`config.mk`:
```
export PLATFORM = ihp-sg13g2
export DESIGN_NAME = decode_stage
export DESIGN_NICKNAME = d
export VERILOG_FILES = /design/src/rtl/rv_decode_pkg.sv /design/src/rtl/rv_inst_decode.sv /design/src/rtl/decode_stage.sv
export SDC_FILE = /design/constraint.sdc
export NUM_CORES = 1
export LEC_CHECK = 0
export ABC_AREA = 1
export BUFFER_PORTS_ARGS = -buffer_cell sg13g2_buf_2
export CAP_MARGIN = 25
export CORE_MARGIN = 17
export CORE_UTILIZATION = 45
export CTS_CLUSTER_DIAMETER = 80
export DETAILED_ROUTE_END_ITERATION = 8
export GPL_TIMING_DRIVEN = 0
export PLACE_DENSITY = 0.69
export RECOVER_POWER = 100
export SYNTH_ARGS = -nofsm -noshare
export SYNTH_HDL_FRONTEND = slang
export SYNTH_HIERARCHICAL = 1
export SYNTH_SLANG_ARGS = --single-unit
export TNS_END_PERCENT = 50
```
`constraint.sdc`:
```
create_clock -name clk -period 1.8 [get_ports clk]
set_input_delay 0.09 -clock clk [delete_from_list [all_inputs] [get_ports clk]]
set_output_delay 0.09 -clock clk [all_outputs]
set_load 0.02 [all_outputs]
```
`src/rtl/rv_decode_pkg.sv`:
```
// rv_decode_pkg -- shared types for the RV32I decode stage.
//
// Contents:
//   inst_t          : instruction format (R=0 I=1 S=2 SB=3 UJ=4 U=5)
//   OP_*            : major opcodes recognised by the decoder
//   decode_bundle_t : one fully decoded instruction. pc/imm are sized for the
//                     widest supported datapath (64 bits); a 32-bit stage uses
//                     only the low XLEN bits.
package rv_decode_pkg;

    localparam int XLEN_MAX = 64;

    typedef enum logic [2:0] {
        INST_R  = 3'd0,
        INST_I  = 3'd1,
        INST_S  = 3'd2,
        INST_SB = 3'd3,
        INST_UJ = 3'd4,
        INST_U  = 3'd5
    } inst_t;

    localparam logic [6:0] OP_LOAD   = 7'b0000011;
    localparam logic [6:0] OP_IMM    = 7'b0010011;
    localparam logic [6:0] OP_JALR   = 7'b1100111;
    localparam logic [6:0] OP_SYSTEM = 7'b1110011;
    localparam logic [6:0] OP_STORE  = 7'b0100011;
    localparam logic [6:0] OP_BRANCH = 7'b1100011;
    localparam logic [6:0] OP_JAL    = 7'b1101111;
    localparam logic [6:0] OP_LUI    = 7'b0110111;
    localparam logic [6:0] OP_AUIPC  = 7'b0010111;
    localparam logic [6:0] OP_REG    = 7'b0110011;

    typedef struct packed {
        logic [XLEN_MAX-1:0] pc;
        logic [XLEN_MAX-1:0] imm;
        logic [4:0]          rs1;
        logic [4:0]          rs2;
        logic [4:0]          rd;
        inst_t               inst_type;
        logic [6:0]          opcode;
        logic [2:0]          funct3;
        logic [6:0]          funct7;
        logic                illegal;
    } decode_bundle_t;

endpackage

```
`src/rtl/rv_inst_decode.sv`:
```
// rv_inst_decode -- purely combinational RV32I field extraction.
//
// Ports:
//   inst   in  32    instruction word
//   pc     in  XLEN  instruction address (zero-extended into the bundle)
//   bundle out       decoded fields, immediate sign-extended to 64 bits
//
// Unused register fields are forced to zero so downstream hazard logic never
// sees a phantom dependency. An unrecognised opcode yields an all-zero bundle
// apart from pc, opcode and the illegal flag.
module rv_inst_decode
    import rv_decode_pkg::*;
#(
    parameter int XLEN = 32
) (
    input  logic [31:0]     inst,
    input  logic [XLEN-1:0] pc,
    output decode_bundle_t  bundle
);

    logic [6:0] opcode;
    logic       sign;
    inst_t      fmt;
    logic       legal;

    assign opcode = inst[6:0];
    assign sign   = inst[31];

    // Every legal opcode ends in 2'b11, so a compressed-looking word
    // (inst[1:0] != 2'b11) lands in the default arm by construction.
    always_comb begin
        // NOTE: every output of a combinational block gets a default first, so
        // no path leaves it unassigned and no latch is inferred.
        fmt   = INST_R;
        legal = 1'b1;
        case (opcode)
            OP_REG:                               fmt = INST_R;
            OP_LOAD, OP_IMM, OP_JALR, OP_SYSTEM:  fmt = INST_I;
            OP_STORE:                             fmt = INST_S;
            OP_BRANCH:                            fmt = INST_SB;
            OP_JAL:                               fmt = INST_UJ;
            OP_LUI, OP_AUIPC:                     fmt = INST_U;
            default:                              legal = 1'b0;
        endcase
    end

    always_comb begin
        bundle         = '0;
        bundle.pc      = XLEN_MAX'(pc);
        bundle.opcode  = opcode;
        bundle.illegal = !legal;

        if (legal) begin
            bundle.inst_type = fmt;
            bundle.rs1    = (fmt == INST_U || fmt == INST_UJ) ? 5'd0 : inst[19:15];
            bundle.rs2    = (fmt == INST_I || fmt == INST_U || fmt == INST_UJ) ? 5'd0 : inst[24:20];
            bundle.rd     = (fmt == INST_S || fmt == INST_SB) ? 5'd0 : inst[11:7];
            bundle.funct3 = (fmt == INST_U || fmt == INST_UJ) ? 3'd0 : inst[14:12];
            bundle.funct7 = (fmt == INST_R) ? inst[31:25] : 7'd0;

            case (fmt)
                INST_I:  bundle.imm = {{52{sign}}, inst[31:20]};
                INST_S:  bundle.imm = {{52{sign}}, inst[31:25], inst[11:7]};
                INST_SB: bundle.imm = {{51{sign}}, inst[31], inst[7], inst[30:25],
                                       inst[11:8], 1'b0};
                INST_U:  bundle.imm = {{32{sign}}, inst[31:12], 12'h000};
                INST_UJ: bundle.imm = {{43{sign}}, inst[31], inst[19:12], inst[20],
                                       inst[30:21], 1'b0};
                default: bundle.imm = '0;
            endcase
        end
    end

endmodule

```
`src/rtl/decode_stage.sv`:
```
// decode_stage -- registered RV32I decode stage between fetch and execute.
//
// Ports:
//   clk, nRst            clock, asynchronous active-low reset
//   flush                synchronous; drops everything held in the stage
//   if_valid/if_ready    fetch-side handshake, if_inst/if_pc carry the word
//   id_valid/id_ready    execute-side handshake
//   id_pc, id_imm        XLEN-wide pc and sign-extended immediate
//   id_rs1/rs2/rd        register indices, zero when the format has none
//   id_type              format code (R=0 I=1 S=2 SB=3 UJ=4 U=5)
//   id_opcode/funct3/7   raw opcode and funct fields
//   id_illegal           unsupported encoding
//
// Decoding happens before the registers, so both the output register and the
// skid register hold finished bundles. With SKID_EN=1 if_ready comes straight
// from a flop; the skid entry absorbs the one word fetch may send in the cycle
// the output stalls. With SKID_EN=0 there is no skid and if_ready is derived
// combinationally from id_ready.
module decode_stage
    import rv_decode_pkg::*;
#(
    parameter int XLEN    = 32,
    parameter bit SKID_EN = 1'b1
) (
    input  logic            clk,
    input  logic            nRst,
    input  logic            flush,
    input  logic            if_valid,
    output logic            if_ready,
    input  logic [31:0]     if_inst,
    input  logic [XLEN-1:0] if_pc,
    output logic            id_valid,
    input  logic            id_ready,
    output logic [XLEN-1:0] id_pc,
    output logic [XLEN-1:0] id_imm,
    output logic [4:0]      id_rs1,
    output logic [4:0]      id_rs2,
    output logic [4:0]      id_rd,
    output logic [2:0]      id_type,
    output logic [6:0]      id_opcode,
    output logic [2:0]      id_funct3,
    output logic [6:0]      id_funct7,
    output logic            id_illegal
);

    typedef enum logic [1:0] {
        ST_EMPTY = 2'd0,
        ST_FULL  = 2'd1,
        ST_SKID  = 2'd2
    } state_t;

    state_t         state_q, state_d;
    decode_bundle_t dec, out_q, skid_q;
    logic           if_ready_q;
    logic           accept;
    logic           load_out_dec, load_out_skid, load_skid;

    rv_inst_decode #(.XLEN(XLEN)) u_decode (
        .inst   (if_inst),
        .pc     (if_pc),
        .bundle (dec)
    );

    assign if_ready = SKID_EN ? if_ready_q : (state_q == ST_EMPTY || id_ready);
    assign accept   = if_valid && if_ready;

    always_comb begin
        state_d       = state_q;
        load_out_dec  = 1'b0;
        load_out_skid = 1'b0;
        load_skid     = 1'b0;
        case (state_q)
            ST_EMPTY: begin
                if (accept) begin
                    state_d      = ST_FULL;
                    load_out_dec = 1'b1;
                end
            end
            ST_FULL: begin
                if (id_ready) begin
                    if (accept) load_out_dec = 1'b1;
                    else        state_d      = ST_EMPTY;
                end else if (accept) begin
                    // Output is stalled: park the new bundle behind it.
                    state_d   = ST_SKID;
                    load_skid = 1'b1;
                end
            end
            ST_SKID: begin
                // if_ready is low here, so nothing new can arrive.
                if (id_ready) begin
                    state_d       = ST_FULL;
                    load_out_skid = 1'b1;
                end
            end
            default: state_d = ST_EMPTY;
        endcase

        // Flush wins over any same-cycle accept; the accepted word is lost.
        if (flush) begin
            state_d       = ST_EMPTY;
            load_out_dec  = 1'b0;
            load_out_skid = 1'b0;
            load_skid     = 1'b0;
        end
    end

    always_ff @(posedge clk or negedge nRst) begin
        if (!nRst) begin
            state_q    <= ST_EMPTY;
            if_ready_q <= 1'b1;
        end else begin
            // NOTE: sequential state uses non-blocking assignments so every
            // flop samples values from before the edge, independent of order.
            state_q    <= state_d;
            if_ready_q <= (state_d != ST_SKID);
        end
    end

    always_ff @(posedge clk or negedge nRst) begin
        if (!nRst) begin
            // NOTE: the bundle registers are reset (not left to power-up
            // values) because every id_* output must read 0 during reset.
            out_q  <= '0;
            skid_q <= '0;
        end else begin
            if (load_out_dec)       out_q <= dec;
            else if (load_out_skid) out_q <= skid_q;
            if (load_skid)          skid_q <= dec;
        end
    end

    assign id_valid   = (state_q != ST_EMPTY);
    assign id_pc      = out_q.pc[XLEN-1:0];
    assign id_imm     = out_q.imm[XLEN-1:0];
    assign id_rs1     = out_q.rs1;
    assign id_rs2     = out_q.rs2;
    assign id_rd      = out_q.rd;
    assign id_type    = out_q.inst_type;
    assign id_opcode  = out_q.opcode;
    assign id_funct3  = out_q.funct3;
    assign id_funct7  = out_q.funct7;
    assign id_illegal = out_q.illegal;

    // A 32-bit stage carries but never presents the upper bundle bits.
    if (XLEN < XLEN_MAX) begin : g_narrow
        logic unused_upper;
        assign unused_upper = ^{out_q.pc[XLEN_MAX-1:XLEN], out_q.imm[XLEN_MAX-1:XLEN]};
    end

endmodule

```
==> impl_metrics.toml, run 1 <==
[status]
status = "finished clean"

[clock_network]
clock_latency_ns = 0.30
cts_tree = "done"
clock_path_buffers = 3
root_buffer = "buf_8"
clock_sinks = 203
ctsHtreeMaxLevel = 2
clk_pin_slew_ns = 0.03
numCtsBuffers = 31

[placed_design]
dp_slack_ns = -0.01783
gp_congestion = 0.5203
hpwl_mm = 34.54
placedInstanceArea_mm2 = 0.02156
port_buffers = 138
dp.cells = 1555

[timing]
drv_fanout = 0
max_freq_mhz = 617.8
slew_viol_final = 0
rsz0062_at_grt = "no"
hold_viol = 0
finClkSkew_ns = 0.01074
min_period_ns = 1.619
post-route-period-util_pct = 89.93
tightest_slew_ns = 0.2864
relSlewSlack_pct = 88.58
fin_ws_ns = 0.1813
setup_viol = 0

[layout]
antennaDiodeCount = 0
layout.cells.non_filler = 1625
drive_gt1_share_pct = 10.28
syn_to_final_growth_pct = 18.60
fill_cells = 2425
fin_area_mm2 = 0.02309
final_util_pct = 54.55
nNetsFinal = 1690

[worst_setup_path]
worst-r2r-setup-slack_ns = 0.21
worstSetupStartpointType = "input pin"
crit_path_end = "id_rs1[1]$_DFFE_PN0P_"
crit_arrival_ns = 1.80
cp_data_required_time_ns = 1.98
path_max_fanout = 8
startpoint = "if_inst[4]"
reg2reg_depth = 13
crit_type = "input pin to flop"
crit_path_end_kind = "flop"
timing.rr.end = "id_rs1[2]$_DFFE_PN0P_"
timing.rr.start = "if_ready$_DFF_PN1_"

[power]
powerDensity_mw_per_mm2 = 577.1
intPower_mw = 10.52
swShare_pct = 21.06
p_switching_mw = 2.806
combPwrFrac_pct = 15.2
ir_drop_v = 0.01297
pwr-share-clk_pct = 28.5
power.leakage_nw = 1339
seq_power_share_pct = 56.3

[routing]
wl_per_cell_um = 27.32
via_per_inst = 5.726
drc = 0
drt-pass1-iter-count = 5
ant_nets = 0
drtIter0Drc = 519
drt-total-wl_mm = 44.39
vias = 9305

[global_routing]
grt.total_usage_pct = 9.811
grt_overflow = 0
grt_pass1_vias = 9549
grt_pass1_wl_mm = 67.02
antenna_found_initial = 0
grt_max_degree = 11

[die]
tap-cell-count = 0
die_y_um = 242
io_pins = 171
dieArea_mm2 = 0.05856
die_x_um = 242
rows = 54
initial_core_util_pct = 46.00
core_region_area_mm2 = 0.04233

[min_path]
hold_class = "input pin to flop"

[yosys]
synthCells = 1301
avgSynthCellArea_um2 = 14.96
syn_nets = 1370
yosys_warnings = 4
syn_area_mm2 = 0.01947

[flow_run]
cap_violations = 0
[through the flow]
step	TNS, ns	hold slack (ns)	total power [mW]
global placement	-206.18	0.2293	9.590
CTS	0	0.01990	13.51
finish	0	0.03757	13.32
detailed placement	-0.02202	0.2257	9.673
floorplan	0	0.1427	8.815
global route	0	0.01579	13.81
[cell usage in the layout (no fill, tap or decap), types with 3 or more instances in the layout]
cell type,count
nand2_1,385
buf_1,294
dfrbpq_1,203
a21oi_1,172
nor2_1,141
inv_1,90
buf_2,61
nand2b_1,45
mux2_1,45
nor2_2,38
dlygate4sd3_1,32
buf_16,28
o21ai_1,25
buf_8,15
nand3_1,13
buf_4,8
nand2_2,6
inv_4,4
a21oi_2,4
nor3_1,3
[power groups by stage]
stage / clock network (mW) / logic, mW / registers [mW]
after detailed placement: 0 / 2.12 / 7.55
after floorplan: 0 / 1.03 / 7.79
after global routing: 3.99 / 2.25 / 7.56
after CTS: 3.82 / 2.18 / 7.51
final: 3.80 / 2.03 / 7.50
after global placement: 0 / 2.01 / 7.58
[layout make-up]
| class | count | area, µm² | share of cell area (%) |
|---|---|---|---|
| Inverter | 92 | 524.4 | 2.271 |
| Sequential cell | 203 | 9945 | 43.07 |
| Timing Repair Buffer | 287 | 2442 | 10.58 |
| Clock inverter | 4 | 23.59 | 0.1022 |
| Multi-Input combinational cell | 885 | 7604 | 32.93 |
| Clock buffer | 33 | 1388 | 6.011 |
| Buffer | 121 | 1163 | 5.037 |
[repair_timing]
action / CTS / global route
resized for setup: 0 / 3
setup buffers: 0 / 0
hold buffers: 32 / 0
endpoints found under the setup margin: 0 / 74
hold endpoints to repair: 32 / 0
[registers in the layout, indices dropped and copies added, names as in the netlist]
| signal | cells |
|---|---|
| skid_q | 100 |
| id_imm | 32 |
| id_pc | 32 |
| id_funct7 | 7 |
| id_opcode | 7 |
| id_rd | 5 |
| id_rs1 | 5 |
| id_rs2 | 5 |
| id_funct3 | 3 |
| id_type | 3 |
| state_q | 2 |
| id_illegal | 1 |
| if_ready | 1 |
[per-layer routing]
layer	wire length, µm	up-vias	track usage (%)
Metal2	23280	4225	24.43
Metal3	19670	216	15.66
Metal1	-	4858	-
Metal5	37	-	0
Metal4	1397	6	0.04474
[critical path, cell delays in order]
cell and delay (ns):
buf_2 0.09, nor2b_1 0.08, nand3_1 0.06, buf_8 0.08
buf_1 0.17, nand3_1 0.15, nor3_1 0.24, buf_8 0.15
buf_1 0.20, a21oi_1 0.20, a21oi_1 0.12, nor2_2 0.06
nand2_1 0.04, nand2_1 0.05
[worst min-delay path by stage]
stage,cells past startpoint,slack [ns],end,start
2_1_floorplan,1,0.14,state_q[0]$_DFF_PN0_,flush
3_3_place_gp,2,0.23,state_q[0]$_DFF_PN0_,flush
3_5_place_dp,2,0.23,state_q[0]$_DFF_PN0_,flush
4_1_cts,2,0.02,skid_q[131]$_DFFE_PN0P_,if_pc[31]
5_1_grt,2,0.02,skid_q[131]$_DFFE_PN0P_,if_pc[31]
6_report,2,0.04,skid_q[131]$_DFFE_PN0P_,if_pc[31]
(Power assumes the default switching activity.)
==> run 2: changes to the inputs <==
CTS_BUF_LIST = sg13g2_buf_8   (was default)
==> run 2 against run 1 <==
Compared with the run above: core utilization down 2.5 points; cell area down 4.5%; critical path depth up 2; non-clock buffer count down 27; die area unchanged; highest routed layer unchanged.
==> impl_metrics.toml, run 2 (synthesized netlist as in run 1, its figures left out) <==
[timing]
hold_viol = 0
post-route-period-util_pct = 88.29
drv_fanout = 0
rsz0062_at_grt = "no"
min_period_ns = 1.589
slew_viol_final = 0
finClkSkew_ns = 0.01447
relSlewSlack_pct = 89.42
fin_ws_ns = 0.2107
max_freq_mhz = 629.2
setup_viol = 0
tightest_slew_ns = 0.2654

[layout]
largest_reg_flops = 100
nNetsFinal = 1663
syn_to_final_growth_pct = 13.23
antennaDiodeCount = 0
drive_gt1_share_pct = 10.45
mostFrequentLayoutCells = "nand2_1, buf_1, dfrbpq_1, a21oi_1, nor2_1"
final_common_cell = "nand2_1"
largest-register = "skid_q"

[die]
dieArea_mm2 = 0.05856
initial_core_util_pct = 46.00
core_region_area_mm2 = 0.04233
rows = 54
io_pins = 171
die_y_um = 242
tap-cell-count = 0
die_x_um = 242

[global_routing]
grt_pass1_vias = 9396
grt_overflow = 0
grt_max_degree = 11
grt_pass1_wl_mm = 65.74
antenna_found_initial = 0
grt.total_usage_pct = 9.638

[worst_setup_path]
crit_arrival_ns = 1.74
worst-r2r-setup-slack_ns = 0.22
crit_type = "input pin to flop"
crit_path_end_kind = "flop"
cp_common_cell = "nand2_1"
path_max_fanout = 8
cp_data_required_time_ns = 1.95
timing.rr.end = "id_pc[28]$_DFFE_PN0P_"
worstSetupStartpointType = "input pin"
crit_chain = "buf_1, nand2_1, nor2b_1, nand3_1, buf_8, buf_1, nand2_1, inv_2, buf_4, buf_1, nand2_1, a21oi_1, a21oi_1, nor2_2, nand2_1, nand2_1"
slowest_stage = "nand2_1"
cp_num_buf_inv = 6
path_depth = 16
reg2reg_depth = 12
timing.rr.start = "if_ready$_DFF_PN1_"
cp_top_family = "buffers and inverters"
cpPeakStageDelay_ns = 0.19

[clock_network]
cts_tree = "done"
postCtsSetupBuffers = 0
clock_latency_ns = 0.27
root_buffer = "buf_8"
clk_pin_slew_ns = 0.03
numCtsBuffers = 31
clock_sinks = 203
ctsHtreeMaxLevel = 2
clock_path_buffers = 3

[routing]
drtIter0Drc = 489
wl_per_cell_um = 27.31
drt-total-wl_mm = 43.64
drc = 0
via_per_inst = 5.741
ant_nets = 0
drt-pass1-iter-count = 4
vias = 9174

[power]
power.total_mw = 11.98
ir_drop_v = 0.007453
power.leakage_nw = 1368
powerDensity_mw_per_mm2 = 543.5

[min_path]
hold_class = "input pin to flop"
hold_start = "if_pc[24]"
hold_end = "skid_q[124]$_DFFE_PN0P_"
hold_path_depth = 3

[status]
status = "finished clean"

[flow_run]
cap_violations = 0

[placed_design]
hpwl_mm = 34.54
gp_congestion = 0.5203
port_buffers = 138
dp_slack_ns = -0.01783
-- run 2: cell count changes in the layout (fill, tap and decap cells not counted) --
cell,change
inv_2,+1
nor3_2,+1
inv_1,-1
buf_2,-4
buf_1,+3
nor3_1,-1
a21oi_2,+1
a21oi_1,-1
dlygate4sd3_1,-27
buf_8,+27
buf_16,-28
buf_4,+2
-- run 2: cell type report --
class,instances,area (µm²)
inverters,92,526.2
repair buffers,260,1999
clock buffers,33,778.4
plain buffers,121,1156
flip-flops and latches,203,9945
fillers,2522,20280
clock inverters,4,23.59
multi-input cells,885,7617
-- run 2: tightest hold or removal path, stage by stage --
cell and delay [ns]:
buf_1 0.06, nor2_1 0.06, a21oi_1 0.03
-- run 2: metrics by stage --
stage                TNS, ns  hold WS [ns]  utilization, %  instance area [µm²]  cells
floorplan                  0        0.1427               -                19470   1301
global placement     -206.18        0.2293           48.95                20720   1439
detailed placement  -0.02202        0.2257           50.94                21560   1555
CTS                        0      0.001540           52.99                22430   1596
global route               0      0.001638           52.08                22050   1598
finish                     0       0.01746           52.08                22050   1598
-- run 2: worst max-delay path by stage --
stage | from | slack, ns | to
3_5_place_dp | if_inst[4] | -0.02 | id_funct3[1]$_DFFE_PN0P_
6_report | if_inst[0] | 0.21 | id_funct3[1]$_DFFE_PN0P_
2_1_floorplan | if_inst[0] | 0.74 | id_funct3[0]$_DFFE_PN0P_
5_1_grt | if_ready$_DFF_PN1_ | 0.05 | id_funct7[5]$_DFFE_PN0P_
4_1_cts | state_q[1]$_DFF_PN0_ | 0.04 | id_imm[7]$_DFFE_PN0P_
3_3_place_gp | nRst | -1.12 | skid_q[124]$_DFFE_PN0P_
-- run 2: per-layer routing --
metal	up-vias	wire length, µm	track usage [%]	part of all wire [%]
Metal3	202	19610	15.51	45
Metal2	4161	22840	23.84	52
Metal4	2	1163	0.04474	2.7
Metal5	-	24	0	0.055
Metal1	4809	-	-	-
-- run 2: report_power, final --
part	internal [mW]	switching (mW)	total (mW)
Combinational	0.752	1.23	1.98
Clock	1.36	1.15	2.51
Sequential	7.26	0.222	7.49
Total	9.38	2.60	12.0
-- run 2: what timing repair did --
action | in CTS | in global routing
resized for setup | 0 | 3
hold buffers | 4 | 1
endpoints found under the setup margin | 0 | 74
endpoints found under the hold margin | 4 | 1
